$ cat src/rtl/branch_predictor_if.sv
// branch_predictor_if: fetch-side prediction, MEM-stage resolution and BTB write signals
// master drives pc, BTB read results and resolution info; slave is the predictor.
interface branch_predictor_if;
  logic [15:0] pc;
  logic        fetch_adv;
  logic        btb_hit;
  logic        btb_uc;
  logic [15:0] btb_target;
  logic        res_valid;
  logic        res_branch;
  logic        res_uc;
  logic        res_taken;
  logic [15:0] res_target;
  logic [3:0]  index_fetch;
  logic [11:0] tag_fetch;
  logic [15:0] next_pc;
  logic        full;
  logic        flush;
  logic        btb_write;
  logic [3:0]  index_mem;
  logic [11:0] tag_mem;
  logic [15:0] btb_wtarget;
  logic        btb_wuc;
  modport master(
    output pc, fetch_adv, btb_hit, btb_uc, btb_target,
    output res_valid, res_branch, res_uc, res_taken, res_target,
    input  index_fetch, tag_fetch, next_pc, full, flush,
    input  btb_write, index_mem, tag_mem, btb_wtarget, btb_wuc
  );
  modport slave(
    input  pc, fetch_adv, btb_hit, btb_uc, btb_target,
    input  res_valid, res_branch, res_uc, res_taken, res_target,
    output index_fetch, tag_fetch, next_pc, full, flush,
    output btb_write, index_mem, tag_mem, btb_wtarget, btb_wuc
  );
endinterface

$ cat src/rtl/branch_predictor.sv
// branch_predictor: next-PC selection from BTB + 2-bit counters, in-order resolve queue, flush and BTB write
// Ports: clk, reset (sync, active-high); bp (slave) carries fetch pc/BTB read result in,
// MEM-stage resolution in, and next_pc/full/flush/BTB read+write port out.
module branch_predictor #(
  parameter int DEPTH = 4
) (
  input logic             clk,
  input logic             reset,
  branch_predictor_if.slave bp
);
  localparam int AW = $clog2(DEPTH);
  logic [AW:0]   count_q, count_d;
  logic [AW-1:0] rd_q, rd_d, wr_q, wr_d;
  logic [15:0]   qpc_q [DEPTH];
  logic [15:0]   qpc_d [DEPTH];
  logic [15:0]   qtgt_q [DEPTH];
  logic [15:0]   qtgt_d [DEPTH];
  logic [1:0]    ctr_q [16];
  logic [1:0]    ctr_d [16];
  logic          pred_taken, resolve, enq, upd;
  logic [15:0]   pred_tgt, head_pc, actual_next;
  logic [3:0]    hidx;
  assign pred_taken  = bp.btb_hit & (bp.btb_uc | ctr_q[bp.pc[3:0]][1]);
  assign pred_tgt    = pred_taken ? bp.btb_target : bp.pc + 16'd2;
  assign head_pc     = qpc_q[rd_q];
  assign hidx        = head_pc[3:0];
  assign resolve     = bp.res_valid & (count_q != '0);
  assign actual_next = (bp.res_branch & bp.res_taken) ? bp.res_target : head_pc + 16'd2;
  // Comparing full next-PC catches wrong direction, wrong target and stale BTB hits alike.
  assign bp.flush    = resolve & (actual_next != qtgt_q[rd_q]);
  assign bp.full     = count_q == (AW+1)'(DEPTH);
  assign enq         = bp.fetch_adv & ~bp.full & ~bp.flush;
  assign upd         = resolve & bp.res_branch & ~bp.res_uc;
  assign bp.next_pc     = bp.flush ? actual_next : pred_tgt;
  assign bp.index_fetch = bp.pc[3:0];
  assign bp.tag_fetch   = bp.pc[15:4];
  assign bp.btb_write   = resolve & bp.res_branch & bp.res_taken;
  assign bp.index_mem   = hidx;
  assign bp.tag_mem     = head_pc[15:4];
  assign bp.btb_wtarget = bp.res_target;
  assign bp.btb_wuc     = bp.res_uc;
  always_comb begin
    qpc_d  = qpc_q;
    qtgt_d = qtgt_q;
    ctr_d  = ctr_q;
    if (enq) begin
      qpc_d[wr_q]  = bp.pc;
      qtgt_d[wr_q] = pred_tgt;
    end
    if (upd)
      ctr_d[hidx] = bp.res_taken ? ((ctr_q[hidx] == 2'b11) ? 2'b11 : ctr_q[hidx] + 2'b01)
                                 : ((ctr_q[hidx] == 2'b00) ? 2'b00 : ctr_q[hidx] - 2'b01);
    count_d = bp.flush ? '0 : count_q + (AW+1)'(enq) - (AW+1)'(resolve);
    rd_d    = bp.flush ? '0 : rd_q + AW'(resolve);
    wr_d    = bp.flush ? '0 : wr_q + AW'(enq);
  end
  always_ff @(posedge clk) begin
    if (reset) begin
      count_q <= '0;
      rd_q    <= '0;
      wr_q    <= '0;
      ctr_q   <= '{default: 2'b01};
    end else begin
      count_q <= count_d;
      rd_q    <= rd_d;
      wr_q    <= wr_d;
      ctr_q   <= ctr_d;
    end
  end
  // Entry payload needs no reset: it is only read while count_q says it is valid.
  always_ff @(posedge clk) begin
    qpc_q  <= qpc_d;
    qtgt_q <= qtgt_d;
  end
endmodule

$ cat src/flat_wrapper.sv
// flat-port wrapper written by rule: the top's interface ports become plain ports
module branch_predictor_flat 
#(
  parameter int DEPTH = 4
)
  (clk, reset, bp_pc, bp_fetch_adv, bp_btb_hit, bp_btb_uc, bp_btb_target, bp_res_valid, bp_res_branch, bp_res_uc, bp_res_taken, bp_res_target, bp_index_fetch, bp_tag_fetch, bp_next_pc, bp_full, bp_flush, bp_btb_write, bp_index_mem, bp_tag_mem, bp_btb_wtarget, bp_btb_wuc);
  branch_predictor_if bp_i ();
  input logic clk;
  input logic reset;
  input wire logic [$bits(bp_i.pc)-1:0] bp_pc;
  input wire logic [$bits(bp_i.fetch_adv)-1:0] bp_fetch_adv;
  input wire logic [$bits(bp_i.btb_hit)-1:0] bp_btb_hit;
  input wire logic [$bits(bp_i.btb_uc)-1:0] bp_btb_uc;
  input wire logic [$bits(bp_i.btb_target)-1:0] bp_btb_target;
  input wire logic [$bits(bp_i.res_valid)-1:0] bp_res_valid;
  input wire logic [$bits(bp_i.res_branch)-1:0] bp_res_branch;
  input wire logic [$bits(bp_i.res_uc)-1:0] bp_res_uc;
  input wire logic [$bits(bp_i.res_taken)-1:0] bp_res_taken;
  input wire logic [$bits(bp_i.res_target)-1:0] bp_res_target;
  output wire logic [$bits(bp_i.index_fetch)-1:0] bp_index_fetch;
  output wire logic [$bits(bp_i.tag_fetch)-1:0] bp_tag_fetch;
  output wire logic [$bits(bp_i.next_pc)-1:0] bp_next_pc;
  output wire logic [$bits(bp_i.full)-1:0] bp_full;
  output wire logic [$bits(bp_i.flush)-1:0] bp_flush;
  output wire logic [$bits(bp_i.btb_write)-1:0] bp_btb_write;
  output wire logic [$bits(bp_i.index_mem)-1:0] bp_index_mem;
  output wire logic [$bits(bp_i.tag_mem)-1:0] bp_tag_mem;
  output wire logic [$bits(bp_i.btb_wtarget)-1:0] bp_btb_wtarget;
  output wire logic [$bits(bp_i.btb_wuc)-1:0] bp_btb_wuc;
  assign bp_i.pc = bp_pc;
  assign bp_i.fetch_adv = bp_fetch_adv;
  assign bp_i.btb_hit = bp_btb_hit;
  assign bp_i.btb_uc = bp_btb_uc;
  assign bp_i.btb_target = bp_btb_target;
  assign bp_i.res_valid = bp_res_valid;
  assign bp_i.res_branch = bp_res_branch;
  assign bp_i.res_uc = bp_res_uc;
  assign bp_i.res_taken = bp_res_taken;
  assign bp_i.res_target = bp_res_target;
  assign bp_index_fetch = bp_i.index_fetch;
  assign bp_tag_fetch = bp_i.tag_fetch;
  assign bp_next_pc = bp_i.next_pc;
  assign bp_full = bp_i.full;
  assign bp_flush = bp_i.flush;
  assign bp_btb_write = bp_i.btb_write;
  assign bp_index_mem = bp_i.index_mem;
  assign bp_tag_mem = bp_i.tag_mem;
  assign bp_btb_wtarget = bp_i.btb_wtarget;
  assign bp_btb_wuc = bp_i.btb_wuc;
  branch_predictor #(.DEPTH(DEPTH)) u_core (.clk(clk), .reset(reset), .bp(bp_i));
endmodule
$ cat config.mk
export PLATFORM = ihp-sg13g2
export DESIGN_NAME = branch_predictor_flat
export DESIGN_NICKNAME = d
export VERILOG_FILES = /design/src/rtl/branch_predictor_if.sv /design/src/rtl/branch_predictor.sv /design/src/flat_wrapper.sv
export SDC_FILE = /design/constraint.sdc
export NUM_CORES = 1
export LEC_CHECK = 0
export BUFFER_PORTS_ARGS = -buffer_cell sg13g2_buf_2
export CAP_MARGIN = 15
export CORE_UTILIZATION = 45
export CTS_BUF_LIST = sg13g2_buf_16
export CTS_CLUSTER_SIZE = 5
export DETAILED_ROUTE_END_ITERATION = 7
export HOLD_SLACK_MARGIN = 0.06
export SETUP_SLACK_MARGIN = 0.3
export SYNTH_ARGS = -nofsm -noshare
export SYNTH_HDL_FRONTEND = slang
export SYNTH_SLANG_ARGS = --single-unit
$ cat constraint.sdc
create_clock -name clk -period 5.6 [get_ports clk]
set_input_delay 0.28 -clock clk [delete_from_list [all_inputs] [get_ports clk]]
set_output_delay 0.28 -clock clk [all_outputs]
set_load 0.01 [all_outputs]
==> results of run 1 <==
-- cell families (layout without fill, tap and decap cells) --
kind of cell / count (synthesis) / after routing / synth area share [%]
flip-flops: 167 / 167 / 44.3
AND/OR/NAND/NOR: 240 / 240 / 11.5
XOR/XNOR: 54 / 54 / 4.25
other: 1 / 167 / 0.0393
multiplexers: 202 / 202 / 24.9
AO/OA/AOI/OAI: 120 / 120 / 6.23
buffers and inverters: 141 / 264 / 8.66
-- per-layer routing --
metal / GRT usage (%) / vias up / share of wire, %
Metal5: 0 / - / 0
Metal4: 0.0927 / 0 / 2.6
Metal3: 14.4 / 145 / 44
Metal1: - / 3836 / -
Metal2: 22.7 / 3504 / 53
-- cell usage in the layout, fill, tap and decap left out, types with 7 or more instances in the layout --
master,instances
nand4_1,11
and4_1,10
tiehi,167
dfrbpq_1,167
and2_1,12
nor3_1,31
buf_1,69
nand3_1,15
inv_1,22
nor2_1,57
nor4_1,8
xnor2_1,26
buf_16,49
o21ai_1,42
a21oi_1,62
mux2_1,155
nand2b_1,18
nand2_1,53
mux4_1,47
buf_2,124
nor2b_1,7
xor2_1,28
-- cell type report --
type                            instances  area [um^2]  area share [%]
Tie cell                              167         1210            5.50
Timing Repair Buffer                  193         1630            7.38
Inverter                               15         81.6           0.371
Sequential cell                       167         8180            37.1
Clock buffer                           49         2220            10.1
Multi-Input combinational cell        616         8670            39.3
Clock inverter                          7         38.1           0.173
-- metrics by stage --
stage	hold WS (ps)	worst slack, ps
2_1_floorplan	287	3310
3_3_place_gp	305	1720
3_5_place_dp	309	1600
4_1_cts	214	1420
5_1_grt	213	1170
6_report	248	1430
-- how the worst max path moves through the flow --
stage	from	endpoint	slack [ps]
finish	u_core.rd_q[0]$_SDFF_PP0_	bp_next_pc[11]	1430
global route	u_core.rd_q[0]$_SDFF_PP0_	bp_next_pc[11]	1170
CTS	u_core.rd_q[0]$_SDFF_PP0_	bp_next_pc[11]	1420
detailed placement	u_core.rd_q[0]$_SDFF_PP0_	u_core.qtgt_q[40]$_DFFE_PP_	1600
global placement	u_core.rd_q[0]$_SDFF_PP0_	u_core.qtgt_q[41]$_DFFE_PP_	1720
floorplan	u_core.rd_q[0]$_SDFF_PP0_	bp_next_pc[10]	3310
-- power groups by stage --
| stage | sequential, mW | clock [mW] | combinational, mW |
|---|---|---|---|
| finish | 2.19 | 1.75 | 0.817 |
| detailed placement | 2.20 | 0 | 0.806 |
| global route | 2.22 | 1.81 | 0.888 |
| floorplan | 2.14 | 0 | 0.652 |
| CTS | 2.19 | 1.75 | 0.815 |
| global placement | 2.20 | 0 | 0.799 |
-- Yosys cell counts --
cell type	instances	share of area [%]
dfrbpq_1	167	44
mux2_1	155	15
buf_1	81	3.2
a21oi_1	62	3.0
nor2_1	57	2.2
nand2_1	53	2.1
mux4_1	47	9.7
o21ai_1	42	2.1
nor3_1	31	1.5
xor2_1	28	2.2
xnor2_1	26	2.0
nand2b_1	18	0.88
buf_4	17	1.3
inv_1	15	0.44
nand3_1	15	0.74
and2_1	12	0.59
buf_2	12	0.59
nand4_1	11	0.65
and4_1	10	0.79
buf_16	9	2.2
nor4_1	8	0.47
buf_8	7	0.89
nor2b_1	7	0.34
a21o_1	6	0.41
a221oi_1	6	0.47
or2_1	6	0.29
a22oi_1	4	0.24
and3_1	2	0.14
nand3b_1	2	0.14
nor2_2	2	0.12
nor4_2	2	0.24
or3_1	2	0.14
nor3_2	1	0.088
or4_1	1	0.079
tiehi	1	0.039
-- state kept, by name, indices dropped and copies added, names as in the netlist --
signal	flops
u_core.qtgt_q	64
u_core.count_q	3
u_core.qpc_q	64
u_core.wr_q	2
u_core.ctr_q	32
u_core.rd_q	2
==> impl_metrics.ini, run 1 <==
[floorplan]
die_w_um = 238
tap_cells = 0
design.die.area_um2 = 56400
rows = 53
coreArea_um2 = 40500
initial_utilization_pct = 45.6
ios = 125
die_h_um = 238

[critical_path]
cp.depth = 15
critical_path.cell_chain = buf_1 > buf_1 > buf_1 > mux4_1 > xor2_1 > nor4_1 > a21oi_1 > nor4_1 > nand4_1 > nor3_2 > nor2_2 > buf_1 > buf_1 > mux2_1 > buf_2
path_max_fanout = 8
cp.arrival_ps = 3890
cp-end-kind = primary output
r2r-end = u_core.qpc_q[43]$_DFFE_PP_
crit_slowest_cell = buf_1
critPathLaunchType = flip-flop
crit_required_ps = 5320
max_stage_delay_ps = 420
crit_type = flip-flop to primary output
r2r_slack_ps = 1550
crit_top_cell = buf_1
cp_num_buf_inv = 6
cp_top_family = buffers and inverters
r2r-start = u_core.rd_q[0]$_SDFF_PP0_
reg2reg_depth = 14

[route]
vias = 7485
antenna_left = 0
wl_per_cell_um = 32.0
drc = 0
drt_wl_total_mm = 38.9
dr_wl_metal4_um = 997
drt-metal2-wl_mm = 20.6
first_pass_iters = 5
drt_iter0_drc = 355
wl_metal3_mm = 17.3
vias_per_cell = 6.17

[placed_design]
dp_cells = 1158
gp_congestion = 0.533
dpl_cell_area_um2 = 19800
hpwl_mm = 30.3
numPortBuffers = 124

[sta]
setup_tns_ps = 0
hold_viol_final = 0
worstMarginPinSlew_ps = 528
rsz0062_at_grt = false
setup_viol = 0
max_slew_margin_pct = 79.0
max_freq_ghz = 0.240
finalCritPeriodShare_pct = 74.4
final-max-slew-violation-count = 0
min_period_ps = 4170
clock_skew_ps = 6.09
drv_fanout = 1

[synth]
synthDistinctLibCells = 35
yosys_warnings = 1
yosysSeqAreaShare_pct = 44.3
syn-cell-area_um2 = 18500
syn_avg_cell_area_um2 = 20.0
ys_ff_latch = 167
syn_inst = 925

[status]
violations = max-fanout violations
status = complete, but fails checks

[grt]
grt_pass1_wl_mm = 58.0
grt_pass1_vias = 7807
grt_max_degree = 17
overflow = 0
antenna_found_initial = 0
grt_usage_pct = 9.09

[clocking]
worstSkewPairLatency_ps = 290
cts.clk_slew.worst_paths_ps = 20
cts_made_buffers = 49
postCtsSetupRepairBufs = 0
cts_htree_levels = 5
cts_buffer_depth = 3
cts_resized = 0
cts_tree = built
clkSinkCount = 167
root_buffer = buf_16
holdBufCountCts = 0

[finish]
num_antenna_cells = 0
fill_cells = 2169
syn2layout_area_growth_pct = 19.4
layout.cells.non_filler = 1214
drive_gt1_share_pct = 14.7
post-route-util_pct = 54.4
nNetsFinal = 1266
fin_area_um2 = 22000

[power_and_ir_drop]
power_mw = 4.75
swShare_pct = 20.7
pwr-share-comb_pct = 17.2
p_int_mw = 3.77
switchingPower_mw = 0.985
pwr-share-seq_pct = 46.1
vdd_drop_max_mv = 6.03
p_clk_share_pct = 36.8
cellPowerDensity_nw_per_um2 = 216
p_leak_nw = 1300

[hold_path]
hold-path-endpoint = u_core.qpc_q[8]$_DFFE_PP_
hold_depth = 2
hold_class = input port to flip-flop
hp-start = bp_pc[8]

[run]
cap_violations = 0
(Power assumes the default switching activity.)
==> inputs of run 2 (changes only) <==
- clock period: 5.6 -> 4.2 ns (I/O delays scaled with it)
==> run 2 against run 1 <==
  * The run still ends with max-fanout violations unresolved
  * First-iteration DRC count is 4.8% lower
  * Via count is 1.2% higher
  * Count of clock-buffer cells in the layout unchanged
  * Clock power rose by 34%
  * Die area did not move
  * Non-clock buffer count is 8 higher
  * Final cell count grew 0.66%
  * Utilization up 0.15 points
  * Clock skew up 7.1 ps
==> impl_metrics.ini, run 2 (synthesis results as in run 1) <==
[critical_path]
max_stage_delay_ps = 420
critPathLaunchType = flip-flop
cp-end-kind = primary output
crit_required_ps = 3990
crit_slowest_cell = mux4_1
cp-startpoint = u_core.rd_q[0]$_SDFF_PP0_
r2r-start = u_core.rd_q[0]$_SDFF_PP0_
path_max_fanout = 8
critical_path.cell_chain = buf_1 > mux4_1 > and4_1 > and4_1 > a221oi_1 > nor4_2 > nand4_1 > nor3_2 > nor2_2 > buf_1 > mux2_1 > buf_2
reg2reg_depth = 11
crit_type = flip-flop to primary output
cp.arrival_ps = 3300

[sta]
clock_skew_ps = 13.2
worstMarginPinSlew_ps = 606
hold_viol_final = 0
max_slew_margin_pct = 75.8
final-max-slew-violation-count = 0
setup_viol = 0
setup_tns_ps = 0
rsz0062_at_grt = false
drv_fanout = 1
max_freq_ghz = 0.285
finalCritPeriodShare_pct = 83.6
min_period_ps = 3510

[finish]
num_antenna_cells = 0
final_cell_mix = 167 x dfrbpq_1, 167 x tiehi, 155 x mux2_1
regArea_um2 = 8180
nNetsFinal = 1274
multiInputGateArea_um2 = 8670
fin_area_um2 = 22100
drive_gt1_share_pct = 14.7
syn2layout_area_growth_pct = 19.7
biggestRegsByFlops = u_core.qpc_q (64), u_core.qtgt_q (64), u_core.ctr_q (32)
fill_cells = 2170

[grt]
overflow = 0
grt_usage_pct = 9.00
grt_max_degree = 17
grt_pass1_vias = 7911
antenna_found_initial = 0
grt_pass1_wl_mm = 57.6

[clocking]
cts_resized = 0
worstSkewPairLatency_ps = 290
cts_tree = built
cts.clk_slew.worst_paths_ps = 20
clkSinkCount = 167
cts_made_buffers = 49
cts_htree_levels = 5
root_buffer = buf_16
postCtsSetupRepairBufs = 0
cts_buffer_depth = 3
holdBufCountCts = 0

[route]
drt-metal2-wl_mm = 20.1
vias = 7576
first_pass_iters = 4
drc = 0
drt_wl_total_mm = 38.5
antenna_left = 0
dr.max_layer_used = Metal5
vias_per_cell = 6.20
dr_wl_metal4_mm = 1.04
wl_metal3_mm = 17.4
drt_iter0_drc = 338
wl_per_cell_um = 31.5

[power_and_ir_drop]
pwr-share-comb_pct = 17.1
cellPowerDensity_nw_per_um2 = 287
p_int_mw = 5.02
swShare_pct = 20.9
p_leak_nw = 1300
power_mw = 6.35
p_clk_share_pct = 37.0
switchingPower_mw = 1.32
vdd_drop_max_mv = 12.4
pwr-share-seq_pct = 45.9

[floorplan]
rows = 53
die_h_um = 238
design.die.area_um2 = 56400
tap_cells = 0
initial_utilization_pct = 45.6
coreArea_um2 = 40500
die_w_um = 238
ios = 125

[placed_design]
dpl_cell_area_um2 = 19800
hpwl_mm = 29.9
numPortBuffers = 124
gp_congestion = 0.538

[status]
status = complete, but fails checks
violations = max-fanout violations

[hold_path]
hold_depth = 2
hp-start = reset
hold_class = input port to flip-flop

[run]
cap_violations = 0
## run 2: cell count changes in the layout (fill, tap and decap cells not counted), sizes merged
cell  change
buf       +8
## run 2: final cells by class
cell class / count / area share (%)
clock inverter: 7 / 0.172
tie: 167 / 5.49
sequential: 167 / 37.0
clock buffer: 49 / 10.1
inverter: 15 / 0.370
timing repair buffer: 201 / 7.64
multi-input combinational: 616 / 39.2
## run 2: final timing paths
check	slack [ps]	to
max	690	bp_next_pc[2]
min	100	u_core.ctr_q[15]$_SDFFE_PP0P_
max reg2reg	820	u_core.qtgt_q[42]$_DFFE_PP_
min reg2reg	310	u_core.ctr_q[31]$_SDFFE_PP0P_
## run 2: critical path, delay by kind of cell, from the launching register on
family | cells | cell delay, ps
AOI/OAI and AO/OA | 1 | 170
buffers and inverters | 3 | 640
DFF | 1 | 240
muxes | 2 | 610
and+or+nand+nor | 6 | 1340
## run 2: through the flow
stage | hold slack, ps | utilization (%) | cells | setup slack (ps)
floorplan | 287 | - | 1091 | 1980
global placement | 303 | 49.0 | 1166 | 873
detailed placement | 307 | 49.0 | 1166 | 746
CTS | 66.5 | 54.6 | 1222 | 670
global route | 76.5 | 54.6 | 1222 | 427
finish | 99.0 | 54.6 | 1222 | 690
## run 2: per-layer routing
metal / track usage (%) / vias up
Metal4: 0.0232 / 2
Metal2: 22.2 / 3571
Metal3: 14.5 / 159
Metal1: - / 3844
Metal5: 0 / -
## run 2: power by group through the flow
stage | Clock (mW) | Sequential, mW | Combinational (mW)
final | 2.35 | 2.91 | 1.09
after global routing | 2.43 | 2.95 | 1.18
after CTS | 2.35 | 2.92 | 1.09
after detailed placement | 0 | 2.93 | 1.07
after global placement | 0 | 2.93 | 1.07
after floorplan | 0 | 2.85 | 0.869
==> inputs of run 3 (changes only) <==
- clock period: 4.2 -> 3.3 ns (I/O delays scaled with it)
==> run 3 against run 2 <==
  * The run still ends with max-fanout violations unresolved
  * Global-route usage rose by 0.33 points
  * Sequential power rose by 27%
  * Die area did not move
  * Via count increased by 2.2%
  * Utilization grew 1.0 points
  * Non-clock buffer count rose by 32
  * Wire length rose by 3.2%
  * Combinational power is 33% higher
  * Design area grew 1.9%
  * Worst hold slack better by 6.3 ps
  * Critical path type unchanged
  * Critical endpoint unchanged
==> impl_metrics.ini, run 3 (synthesis results as in run 1) <==
[finish]
post-route-util_pct = 55.6
fill_cells = 2106
final_cell_mix = 167 x tiehi, 165 x dfrbpq_1, 155 x mux2_1
layout.cells.non_filler = 1254
drive_gt1_share_pct = 17.2
regArea_um2 = 8180
num_antenna_cells = 0
multiInputGateArea_um2 = 8670
mostFrequentLayoutCell = tiehi
fin_area_um2 = 22500
nNetsFinal = 1306
syn2layout_area_growth_pct = 22.0
biggestRegsByFlops = u_core.qpc_q (64), u_core.qtgt_q (64), u_core.ctr_q (32)

[clocking]
worstSkewPairLatency_ps = 290
clkSinkCount = 167
cts_buffer_depth = 3
cts.clk_slew.worst_paths_ps = 20
cts_made_buffers = 49
root_buffer = buf_16
cts_htree_levels = 5
cts_tree = built

[grt]
grt_pass1_vias = 7970
overflow = 0
grt_max_degree = 17
grt_pass1_wl_mm = 59.3
antenna_found_initial = 0
grt_usage_pct = 9.33

[route]
drt_iter0_drc = 415
vias = 7740
drc = 0
wl_per_cell_um = 31.7
first_pass_iters = 5
drt_wl_total_mm = 39.8
antenna_left = 0
vias_per_cell = 6.17

[floorplan]
initial_utilization_pct = 45.6
coreArea_um2 = 40500
rows = 53
die_w_um = 238
tap_cells = 0
ios = 125
die_h_um = 238
design.die.area_um2 = 56400

[critical_path]
crit_required_ps = 3130
cp-end-kind = primary output
crit_type = flip-flop to primary output
path_max_fanout = 8
cp.arrival_ps = 2680
critPathLaunchType = flip-flop

[power_and_ir_drop]
p_leak_nw = 1290
cellPowerDensity_nw_per_um2 = 361
vdd_drop_max_mv = 4.33
power_mw = 8.13

[sta]
timing.hold.ws_ps = 105
setup_tns_ps = 0
rsz0062_at_grt = false
max_freq_ghz = 0.352
layout_setup_ws_ps = 456
finalCritPeriodShare_pct = 86.2
clock_skew_ps = 7.56
worstMarginPinSlew_ps = 530
min_period_ps = 2840
final-max-slew-violation-count = 0
drv_fanout = 1
hold_viol_final = 0
max_slew_margin_pct = 78.8
setup_viol = 0

[placed_design]
hpwl_mm = 30.9
gp_congestion = 0.525
dp_cells = 1172
dpl_cell_area_um2 = 19900
numPortBuffers = 124
place_ws_ps = 78.9

[run]
cap_violations = 0

[status]
status = complete, but fails checks
violations = max-fanout violations

[hold_path]
hold_class = input port to flip-flop
[run 3: cell types whose count changed in the layout (fill, tap and decap cells not counted), sizes merged]
cell,previous run,this run
buf,250,282
[run 3: report_power, final]
| part | total [mW] | internal (mW) | switching [mW] |
|---|---|---|---|
| combinational | 1.45 | 0.777 | 0.675 |
| sequential | 3.71 | 3.50 | 0.209 |
| clock | 2.97 | 2.16 | 0.817 |
| total | 8.13 | 6.43 | 1.70 |
[run 3: critical path, stage by stage, from the launching register on]
cell and delay (ps):
dfrbpq_2 240, buf_8 110, mux4_1 230, buf_8 100, buf_1 170, and4_1 120
nor3_1 140, xor2_1 170, nor4_1 210, nand4_1 220, nor3_2 140, nor2_2 120
buf_4 140, mux2_1 170, buf_2 100
[run 3: area by class of cell]
cell class	count	area share, %
inverter	15	0.363
multi-input combinational	616	38.5
clock buffer	49	9.87
timing repair buffer	233	9.31
clock inverter	7	0.169
sequential	167	36.4
tie	167	5.38
[run 3: path summary, 6_finish.rpt]
| check | start | end | slack [ps] | depth (start not counted) |
|---|---|---|---|---|
| worst max register to register | u_core.rd_q[0]$_SDFF_PP0_ | u_core.qtgt_q[47]$_DFFE_PP_ | 480 | 15 |
| worst min register to register | u_core.qtgt_q[46]$_DFFE_PP_ | u_core.qtgt_q[46]$_DFFE_PP_ | 310 | 1 |
| worst max-delay path | u_core.rd_q[0]$_SDFF_PP0_ | bp_next_pc[2] | 460 | 14 |
| worst min-delay path | reset | u_core.wr_q[1]$_SDFF_PP0_ | 110 | 2 |
[run 3: layer usage]
metal	wire length (um)	global-route usage, %	vias to the layer above	part of all wire (%)
Metal1	-	-	3912	-
Metal2	21000	23.1	3623	53
Metal3	17400	14.7	205	44
Metal4	1410	0.325	0	3.6
Metal5	0	0	-	0
[run 3: timing repair]
action	4_1_cts	5_1_grt
setup endpoints to repair	77	45
pin swaps	4	10
gates resized for setup	10	11
setup buffers	6	20
hold buffers	0	0
